### config.mk
export PLATFORM = asap7
export DESIGN_NAME = spi_slave
export DESIGN_NICKNAME = d
export VERILOG_FILES = /design/src/rtl/spi_slave.sv
export SDC_FILE = /design/constraint.sdc
export NUM_CORES = 1
export LEC_CHECK = 0
export ABC_CLOCK_PERIOD_IN_PS = 160
export BUFFER_PORTS_ARGS = -buffer_cell BUFx3_ASAP7_75t_R
export CAP_MARGIN = 0
export CORE_ASPECT_RATIO = 0.8
export CORE_MARGIN = 1.5
export CORE_UTILIZATION = 50
export CORNER = BC
export DETAILED_ROUTE_END_ITERATION = 12
export PLACE_DENSITY_LB_ADDON = 0.12
export RECOVER_POWER = 100
export SETUP_SLACK_MARGIN = 2.0
export SLEW_MARGIN = 30
export SYNTH_ARGS = -nofsm -noshare
export SYNTH_HDL_FRONTEND = slang
export SYNTH_SLANG_ARGS = --single-unit
### constraint.sdc
# times in ps, capacitances in fF
create_clock -name clk -period 160 [get_ports clk]
set_clock_uncertainty 5 [all_clocks]
set_input_delay 32 -clock clk [delete_from_list [all_inputs] [get_ports clk]]
set_output_delay 32 -clock clk [all_outputs]
set_load 2 [all_outputs]
### src/rtl/spi_slave.sv
// SPI mode-0 responder, MSB first. Oversamples sclk/cs/mosi in the clk domain, deserialises
// mosi into words and serialises a one-entry transmit holding register onto miso.
module spi_slave #(
    parameter int DATA_WIDTH  = 8,
    parameter int SYNC_STAGES = 2
) (
    input  logic                  clk,
    input  logic                  reset,
    input  logic                  sclk,
    input  logic                  cs,
    input  logic                  mosi,
    output logic                  miso,
    input  logic [DATA_WIDTH-1:0] tx_data,
    input  logic                  tx_valid,
    output logic                  tx_ready,
    output logic [DATA_WIDTH-1:0] rx_data,
    output logic                  rx_valid,
    output logic                  busy,
    output logic                  tx_underrun
);

    localparam int CNT_W = $clog2(DATA_WIDTH + 1);
    localparam logic [CNT_W-1:0] LAST_BIT = CNT_W'(DATA_WIDTH - 1);
    localparam logic [CNT_W-1:0] FULL_CNT = CNT_W'(DATA_WIDTH);

    typedef enum logic {
        IDLE,
        ACTIVE
    } state_t;

    logic [SYNC_STAGES-1:0] sclkSync_q;
    logic [SYNC_STAGES-1:0] csSync_q;
    logic [SYNC_STAGES-1:0] mosiSync_q;
    logic                   sclkDly_q;
    logic                   csDly_q;

    logic sclkS;
    logic csS;
    logic mosiS;
    logic sclkRise;
    logic sclkFall;
    logic csFall;
    logic csRise;

    state_t                state_q,     state_d;
    logic [CNT_W-1:0]      bitCnt_q,    bitCnt_d;
    logic [DATA_WIDTH-1:0] rxShift_q,   rxShift_d;
    logic [DATA_WIDTH-1:0] txShift_q,   txShift_d;
    logic [DATA_WIDTH-1:0] rxData_q,    rxData_d;
    logic                  rxValid_q,   rxValid_d;
    logic                  underrun_q,  underrun_d;
    logic                  miso_q,      miso_d;
    logic [DATA_WIDTH-1:0] holdData_q,  holdData_d;
    logic                  holdFull_q,  holdFull_d;
    logic                  load;
    logic                  accept;

    // cs synchronisers reset to the deasserted level so no spurious edge follows reset
    always_ff @(posedge clk) begin
        if (reset) begin
            sclkSync_q <= '0;
            csSync_q   <= '1;
            mosiSync_q <= '0;
            sclkDly_q  <= 1'b0;
            csDly_q    <= 1'b1;
        end else begin
            sclkSync_q <= {sclkSync_q[SYNC_STAGES-2:0], sclk};
            csSync_q   <= {csSync_q[SYNC_STAGES-2:0], cs};
            mosiSync_q <= {mosiSync_q[SYNC_STAGES-2:0], mosi};
            sclkDly_q  <= sclkS;
            csDly_q    <= csS;
        end
    end

    assign sclkS    = sclkSync_q[SYNC_STAGES-1];
    assign csS      = csSync_q[SYNC_STAGES-1];
    assign mosiS    = mosiSync_q[SYNC_STAGES-1];
    assign sclkRise = sclkS & ~sclkDly_q;
    assign sclkFall = ~sclkS & sclkDly_q;
    assign csFall   = ~csS & csDly_q;
    assign csRise   = csS & ~csDly_q;

    always_comb begin
        state_d    = state_q;
        bitCnt_d   = bitCnt_q;
        rxShift_d  = rxShift_q;
        txShift_d  = txShift_q;
        rxData_d   = rxData_q;
        rxValid_d  = 1'b0;
        underrun_d = 1'b0;
        load       = 1'b0;

        if (state_q == IDLE) begin
            if (csFall) begin
                state_d  = ACTIVE;
                bitCnt_d = '0;
                load     = 1'b1;
            end
        end else begin
            // cs release wins over any sclk edge seen in the same cycle
            if (csRise) begin
                state_d  = IDLE;
                bitCnt_d = '0;
            end else if (sclkRise) begin
                rxShift_d = {rxShift_q[DATA_WIDTH-2:0], mosiS};
                bitCnt_d  = bitCnt_q + 1'b1;
                if (bitCnt_q == LAST_BIT) begin
                    rxData_d  = rxShift_d;
                    rxValid_d = 1'b1;
                end
            end else if (sclkFall) begin
                if (bitCnt_q == FULL_CNT) begin
                    load     = 1'b1;
                    bitCnt_d = '0;
                end else begin
                    txShift_d = {txShift_q[DATA_WIDTH-2:0], 1'b0};
                end
            end
        end

        if (load) begin
            txShift_d  = holdFull_q ? holdData_q : '0;
            underrun_d = ~holdFull_q;
        end

        miso_d = (state_d == ACTIVE) ? txShift_d[DATA_WIDTH-1] : 1'b0;
    end

    // A load empties the holding register; a handshake in the same cycle refills it
    always_comb begin
        accept     = tx_valid & ~holdFull_q;
        holdFull_d = holdFull_q;
        holdData_d = holdData_q;
        if (load) begin
            holdFull_d = 1'b0;
        end
        if (accept) begin
            holdFull_d = 1'b1;
            holdData_d = tx_data;
        end
    end

    always_ff @(posedge clk) begin
        if (reset) begin
            state_q    <= IDLE;
            bitCnt_q   <= '0;
            rxShift_q  <= '0;
            txShift_q  <= '0;
            rxData_q   <= '0;
            rxValid_q  <= 1'b0;
            underrun_q <= 1'b0;
            miso_q     <= 1'b0;
            holdData_q <= '0;
            holdFull_q <= 1'b0;
        end else begin
            state_q    <= state_d;
            bitCnt_q   <= bitCnt_d;
            rxShift_q  <= rxShift_d;
            txShift_q  <= txShift_d;
            rxData_q   <= rxData_d;
            rxValid_q  <= rxValid_d;
            underrun_q <= underrun_d;
            miso_q     <= miso_d;
            holdData_q <= holdData_d;
            holdFull_q <= holdFull_d;
        end
    end

    assign miso        = miso_q;
    assign tx_ready    = ~holdFull_q;
    assign rx_data     = rxData_q;
    assign rx_valid    = rxValid_q;
    assign busy        = (state_q == ACTIVE);
    assign tx_underrun = underrun_q;

endmodule

-- After elaboration in Yosys (flattened, before gate mapping)
Cells that the tools add are included.
- add/subtract/negate cells: 1
- $mul: 0
- div/mod/pow operators: 0
- order comparisons: 0
- eq/ne operators: 7
- shift operators: 0
- multiplexer cells: 24
- bitwise logic cells: 15
- reductions and logical operators: 11
- operators with widths (operator ; number):
    $mux 8 ; 7
    $mux 4 ; 6
    $mux 1 ; 11
    $not 1->1 ; 10
    $reduce_bool 2->1 ; 4
    $reduce_and 3->1 ; 2
    $and 1x1->1 ; 5
    $reduce_and 5->1 ; 1
    $add 4x1->4 const B ; 1
    $eq 4x3->1 const B ; 1
    $eq 4x4->1 const B ; 1
    $ne 2x1->1 const B ; 2
    $ne 4x3->1 const B ; 1
    $ne 4x4->1 const B ; 1
    $reduce_and 4->1 ; 1
    $reduce_or 2->1 ; 2
    $reduce_or 4->1 ; 1
    $ne 2x2->1 const B ; 1
- register bits: 48
- latch bits: 0
- bits in writable memories: 0
- ROM bits: 0
- input bits: 14
- output and inout bits: 13
- memories kept: 0

-- Longest topological paths before layout
Gate-level depths: netlist (run 1).
- depth in word-level cells: 8
- mapped depth: 7

-- Worst setup path before layout (run 1)
No wires, ideal clock.
- path kind: reg-to-reg
- start: reg bitCnt_q[0]
- end: reg rxData_q[6] (netlist: rx_data[6])
- library setup time: 10.1 ps
- arrival time: 172.3 ps
- required time: 144.9 ps
- slack: -27.4 ps
- cell stages (with the launch flop): 7
- clock period less this slack: 187.4 ps
- cells stage by stage: DFFHQNx1 > OR3x1 > INVx1 > AND5x2 > BUFx6f > NAND2x1 > OA211x2
- cells in the longest elaborated chain, start to end: 2
- RTL lines (element ; RTL line ; source):
    start, declared ; 46 ; logic [CNT_W-1:0] bitCnt_q, bitCnt_d;
    start signal, assigned ; 157 ; bitCnt_q <= bitCnt_d;
    $eq 4x3->1 ; 107 ; if (bitCnt_q == LAST_BIT) begin
    $reduce_and 4->1 (no source line) ; - ;
    end signal, assigned ; 160 ; rxData_q <= rxData_d;
    end, declared ; 49 ; logic [DATA_WIDTH-1:0] rxData_q, rxData_d;
Every way passes these cells.
A chain may end at the register's enable or synchronous reset.

-- Worst setup path in the final report (run 1)
- start: reg state_q (netlist: busy)
- end: reg rxData_q[3] (netlist: rx_data[3])
- cells in the longest elaborated chain, start to end: 1
- RTL lines (element ; RTL line ; source):
    start, declared ; 45 ; state_t state_q, state_d;
    start signal, assigned ; 156 ; state_q <= state_d;
    $reduce_and 4->1 (no source line) ; - ;
Every way passes these cells.

==> impl_metrics.json, run 1 <==
{
  "hp-class": "in -> reg",
  "grt_pass1_wl_microns": 837,
  "synth_top_area_share_pct": 47.2,
  "fmax_mhz": 5690,
  "grtUsageTotal_pct": 5.53,
  "cts_root_buf": "BUFx2",
  "violations": "negative setup slack",
  "final_core_util_pct": 65.4,
  "numCtsBuffers": 5,
  "crit_fanout": 9,
  "h-tree-depth": 2,
  "dp_hpwl_microns": 343,
  "die_x_microns": 11.6,
  "fillCellCount": 297,
  "first_global_vias": 1847,
  "route.antenna.remaining_nets": 0,
  "synth_fp_nets": 228,
  "syn_area_sq_um": 29.7,
  "powerDensity_nw_per_um2": 23700,
  "die_area_sq_um": 115,
  "slew_viol_final": 0,
  "antennaDiodeCount": 0,
  "ys_warn_count": 1,
  "synth_area_leaders": "DFFHQNx1, OA211x2, NAND2x1",
  "hold_viol_final": 0,
  "dr.first_iter.drc_count": 62,
  "yosysUniqueCellTypes": 27,
  "most-common-layout-cells": "DFFHQNx1, BUFx3, INVx1, OA211x2, NAND2x1",
  "maxCapViolCount": 0,
  "drive_gt1_share_pct": 47.0,
  "hold_ws_ps": 1.29,
  "syn_inst": 214,
  "cp.arrival_ps": 215,
  "synth_top_cell_by_area": "DFFHQNx1",
  "ys_seq_elements": 48,
  "tightest_slew_ps": 54.6,
  "overflow": 0,
  "min_period_ps": 176,
  "place.gp.congestion": 0.523,
  "finalCritPeriodShare_pct": 110,
  "required_ps": 199,
  "pin_count": 27,
  "cts.sinks": 48,
  "core_area_sq_um": 58.0,
  "yosysSeqAreaShare_pct": 47.2,
  "cts_buffer_depth": 2,
  "fin_nets": 296,
  "crit_type": "reg -> reg",
  "power_mw": 0.897,
  "port_buffers": 26,
  "dr.pass1.iters": 3,
  "vias": 2063,
  "crit_path_end_kind": "flop",
  "leakage_nw": 25.5,
  "status": "finished, violations left",
  "final_common_cell": "DFFHQNx1",
  "setup_viol": 29,
  "floorplan.initialDensity_pct": 51.2,
  "syn_area_per_cell_sq_um": 0.139,
  "std_cell_rows": 25,
  "synthToLayoutAreaGrowth_pct": 27.8,
  "setup_tns_ps": -335,
  "vdd_drop_max_v": 0.00653,
  "grt_max_degree": 25,
  "wl_per_cell_microns": 1.54,
  "setup_ws_ps": -15.9,
  "cts.clk_slew.worst_paths_ps": 35,
  "rsz0062_at_grt": "yes",
  "insertion_delay_ps": 45,
  "slew_headroom_pct": 82.9,
  "die_h_microns": 9.89,
  "viasPerCell": 6.20,
  "route.detailed.drc": 0,
  "cp-start-kind": "flop",
  "wl_microns": 513,
  "cts_tree": "built"
}
[registers in the layout, summed over array words and instances (netlist names)]
signal / flops
miso: 1
sclkDly_q: 1
csDly_q: 1
mosiSync_q: 2
holdData_q: 8
rxShift_q: 7
tx_underrun: 1
rx_valid: 1
holdFull_q: 1
bitCnt_q: 4
rx_data: 8
txShift_q: 8
sclkSync_q: 2
busy: 1
csSync_q: 2
[cells in the mapped netlist]
cell      instances
AO221x1           1
OAI21x1           3
OR4x1             1
AO21x1            3
AND5x2            1
AOI211x1          7
OR5x1             1
AO32x1            4
BUFx6f            3
AOI221x1          6
DFFHQNx1         48
AO221x2           1
OR2x2             1
OA21x2            6
BUFx2             9
INVx1            41
AOI21x1           1
AND5x1            1
NAND2x1          26
MAJx2             1
INVx6             1
OR3x1             2
AND3x1            4
NOR2x1            5
OA211x2          26
AND4x1            1
AND2x2           10
[worst max-delay path, stage by stage (launching register included)]
cell and delay [ps]:
DFFHQNx2 56, INVx6 9, OA21x2 20, AND5x2 34, BUFx6f 17, NAND2x1 6
OA211x2 25
[where the power goes]
group | switching (mW) | internal, mW
clock network | 0.166 | 0.137
registers | 0.0133 | 0.471
logic | 0.0502 | 0.0587
[routing by layer]
metal / share of wire (%) / GRT usage [%] / up-vias / wire length, microns
M7: 0 / 0 / - / 0
M6: 0 / 0 / 0 / 0
M5: 2.3 / 1.55 / 0 / 12
M4: 9.7 / 2.42 / 15 / 50
M3: 42 / 9.46 / 106 / 214
M2: 46 / 13.7 / 1081 / 234
M1: - / - / 861 / -
[worst paths after layout]
check	slack (ps)	end	depth (start not counted)	from
setup / recovery	-16	rx_data[3]$_SDFFE_PP0P_	6	busy$_SDFF_PP0_
hold / removal	1	holdData_q[0]$_SDFFE_PP0P_	2	tx_data[0]
setup reg to reg	-16	rx_data[3]$_SDFFE_PP0P_	6	busy$_SDFF_PP0_
hold reg to reg	29	mosiSync_q[1]$_SDFF_PP0_	1	mosiSync_q[0]$_SDFF_PP0_
[area by class of cell]
cell class / count / area, sq um / area share (%)
clock buffers: 6 / 0.802 / 2.12
inverters: 42 / 1.92 / 5.08
repair buffers: 72 / 6.53 / 17.2
flip-flops and latches: 48 / 14.0 / 37.0
clock inverters: 2 / 0.190 / 0.500
multi-input cells: 113 / 13.0 / 34.2
well taps: 50 / 1.46 / 3.85
[what timing repair did]
action                                  4_1_cts  5_1_grt
endpoints found under the hold margin         4        6
cloned                                        1        1
setup buffers                                 5        2
endpoints found under the setup margin       30       31
hold buffers                                  4        6
resized for setup                             6        7
pin swaps                                    19        8
[cells by family (layout without fill, tap and decap cells)]
kind of cell             count (synthesis)  after routing  share of synthesized area (%)
adder cells (fa/ha/maj)                  1              1                          0.442
flip-flops                              48             48                           47.2
AO/OA/AOI/OAI                           58             59                           25.6
AND/OR/NAND/NOR                         53             53                           16.6
buffers and inverters                   54            122                           10.1
[per-stage QoR]
step                instances  instance area, sq um  setup slack, ps
finish                    333                  37.9            -15.9
global route              333                  37.9            -20.1
CTS                       324                  37.1            -15.8
detailed placement        306                  35.2            -20.9
global placement          306                  35.2            -20.4
floorplan                 214                  29.9            -23.5
Note: power is estimated with default switching activity, not from simulation.
==> inputs of run 2 (changes only) <==
Settings changed: GPL_TIMING_DRIVEN set to 0.
==> impl_metrics.json, run 2 (synthesized netlist as in run 1, its figures left out) <==
{
  "status": "finished, violations left",
  "violations": "negative setup slack",
  "die_area_sq_um": 115,
  "die_x_microns": 11.6,
  "route.antenna.remaining_nets": 0,
  "wl_per_cell_microns": 1.59,
  "cts.sinks": 48,
  "min_period_ps": 178,
  "slew_viol_final": 0,
  "numCtsBuffers": 5,
  "port_buffers": 26,
  "cp-start-kind": "flop",
  "finalCritPeriodShare_pct": 111,
  "rsz0062_at_grt": "yes",
  "crit_fanout": 6,
  "most-common-layout-cells": "DFFHQNx1, INVx1, BUFx3, OA211x2",
  "core_area_sq_um": 58.0,
  "first_global_vias": 1795,
  "critPathMaxStageDelay_ps": 53,
  "r2r_setup_slack_ps": -18,
  "drive_gt1_share_pct": 46.9,
  "grtUsageTotal_pct": 5.56,
  "hold_depth": 2,
  "cts_tree": "built",
  "overflow": 0,
  "vias": 2015,
  "r2r-end": "txShift_q[5]$_SDFFE_PP0P_",
  "crit_type": "reg -> reg",
  "die_h_microns": 9.89,
  "grt_max_degree": 15,
  "synthToLayoutAreaGrowth_pct": 25.3,
  "slew_headroom_pct": 86.9,
  "dp_cells": 290,
  "setup_viol": 29,
  "setup_ws_ps": -17.8,
  "dr.pass1.iters": 4,
  "cts.clk_slew.worst_paths_ps": 31,
  "cts_buffer_depth": 2,
  "hp-class": "in -> reg",
  "pin_count": 27,
  "floorplan.initialDensity_pct": 51.2,
  "wl_microns": 513,
  "rr_worst_depth": 6,
  "fmax_mhz": 5620,
  "holdPathEnd": "holdData_q[1]$_SDFFE_PP0P_",
  "final_cells": 323,
  "dp_hpwl_microns": 345,
  "final_common_cell": "DFFHQNx1",
  "dr.first_iter.drc_count": 58,
  "place.gp.congestion": 0.525,
  "power_mw": 0.782,
  "route.detailed.drc": 0,
  "hold_ws_ps": 2.02,
  "antennaDiodeCount": 0,
  "setup_tns_ps": -315,
  "required_ps": 184,
  "hold_start": "tx_data[1]",
  "grt_pass1_wl_microns": 832,
  "std_cell_rows": 25,
  "fin_nets": 287,
  "hold_viol_final": 0,
  "viasPerCell": 6.24,
  "powerDensity_nw_per_um2": 21000,
  "vdd_drop_max_v": 0.00505,
  "tightest_slew_ps": 41.8,
  "h-tree-depth": 2,
  "cp.arrival_ps": 202,
  "cts_root_buf": "BUFx2",
  "critical-path-slowest-cell": "DFFHQNx2",
  "crit_path_end_kind": "flop",
  "insertion_delay_ps": 41,
  "maxCapViolCount": 0,
  "leakage_nw": 24.8,
  "rr_startpoint": "bitCnt_q[0]$_SDFFE_PP0P_",
  "crit_chain": "AND2x4 -> AND5x2 -> OA211x2 -> BUFx2 -> AOI221x1 -> AOI211x1"
}
run 2: cell types whose count changed in the layout (fill, tap and decap cells not counted), sizes merged:
cell | previous run | this run
OA211 | 27 | 26
BUF | 78 | 69
run 2: per-layer routing:
| metal | part of all wire [%] | global-route usage (%) | wire length [microns] |
|---|---|---|---|
| M7 | 0 | 0 | 0 |
| M6 | 0 | 0 | 0 |
| M2 | 47 | 13.6 | 242 |
| M4 | 8.2 | 2.73 | 42 |
| M3 | 42 | 9.22 | 213 |
| M5 | 2.7 | 1.76 | 14 |
run 2: report_power, final:
part           leakage (nW)  switching, mW  internal [mW]  total [mW]
Clock                 0.315          0.146         0.0501       0.196
Sequential             7.88         0.0130          0.471       0.484
Combinational          16.6         0.0492         0.0521       0.101
Total                  24.8          0.208          0.573       0.782
run 2: worst max-delay path: cells and delay by family (launching register included):
kind	cells	cell delay, ps
flops	1	53
compound gates	3	48
simple gates	2	40
buf+inv	1	18
run 2: worst max path at each step:
stage                                  start                         to  slack [ps]  cells past startpoint
floorplan                    busy$_SDFF_PP0_    rx_data[6]$_SDFFE_PP0P_         -23                      7
global placement    bitCnt_q[1]$_SDFFE_PP0P_    rx_data[6]$_SDFFE_PP0P_         -33                      6
detailed placement  bitCnt_q[1]$_SDFFE_PP0P_    rx_data[6]$_SDFFE_PP0P_         -33                      6
CTS                 bitCnt_q[0]$_SDFFE_PP0P_  txShift_q[3]$_SDFFE_PP0P_         -19                      6
global route        bitCnt_q[0]$_SDFFE_PP0P_  txShift_q[1]$_SDFFE_PP0P_         -23                      6
finish              bitCnt_q[0]$_SDFFE_PP0P_  txShift_q[5]$_SDFFE_PP0P_         -18                      6
run 2: timing repair:
| item | 4_1_cts | 5_1_grt |
|---|---|---|
| hold buffers | 3 | 7 |
| endpoints found under the hold margin | 3 | 7 |
| cloned | 1 | 1 |
| setup endpoints to repair | 34 | 31 |
| pin swaps | 8 | 17 |
| setup buffers | 11 | 4 |
| gates resized for setup | 18 | 6 |
run 2: final cells by class:
class	count	area [sq um]
inverter	42	1.95
fill	320	20.8
sequential	48	14.0
clock buffer	5	0.365
buffer	11	1.14
timing repair buffer	53	4.81
multi-input combinational	112	13.3
tap	50	1.46
clock inverter	2	0.146
run 2: through the flow:
step	instance area, sq um	utilization (%)	setup slack, ps
after floorplan	29.9	-	-23.5
after global placement	33.6	58.0	-33.1
after detailed placement	33.6	58.0	-33.1
after CTS	36.1	62.3	-18.8
after global routing	37.2	64.1	-22.7
final	37.2	64.1	-17.8
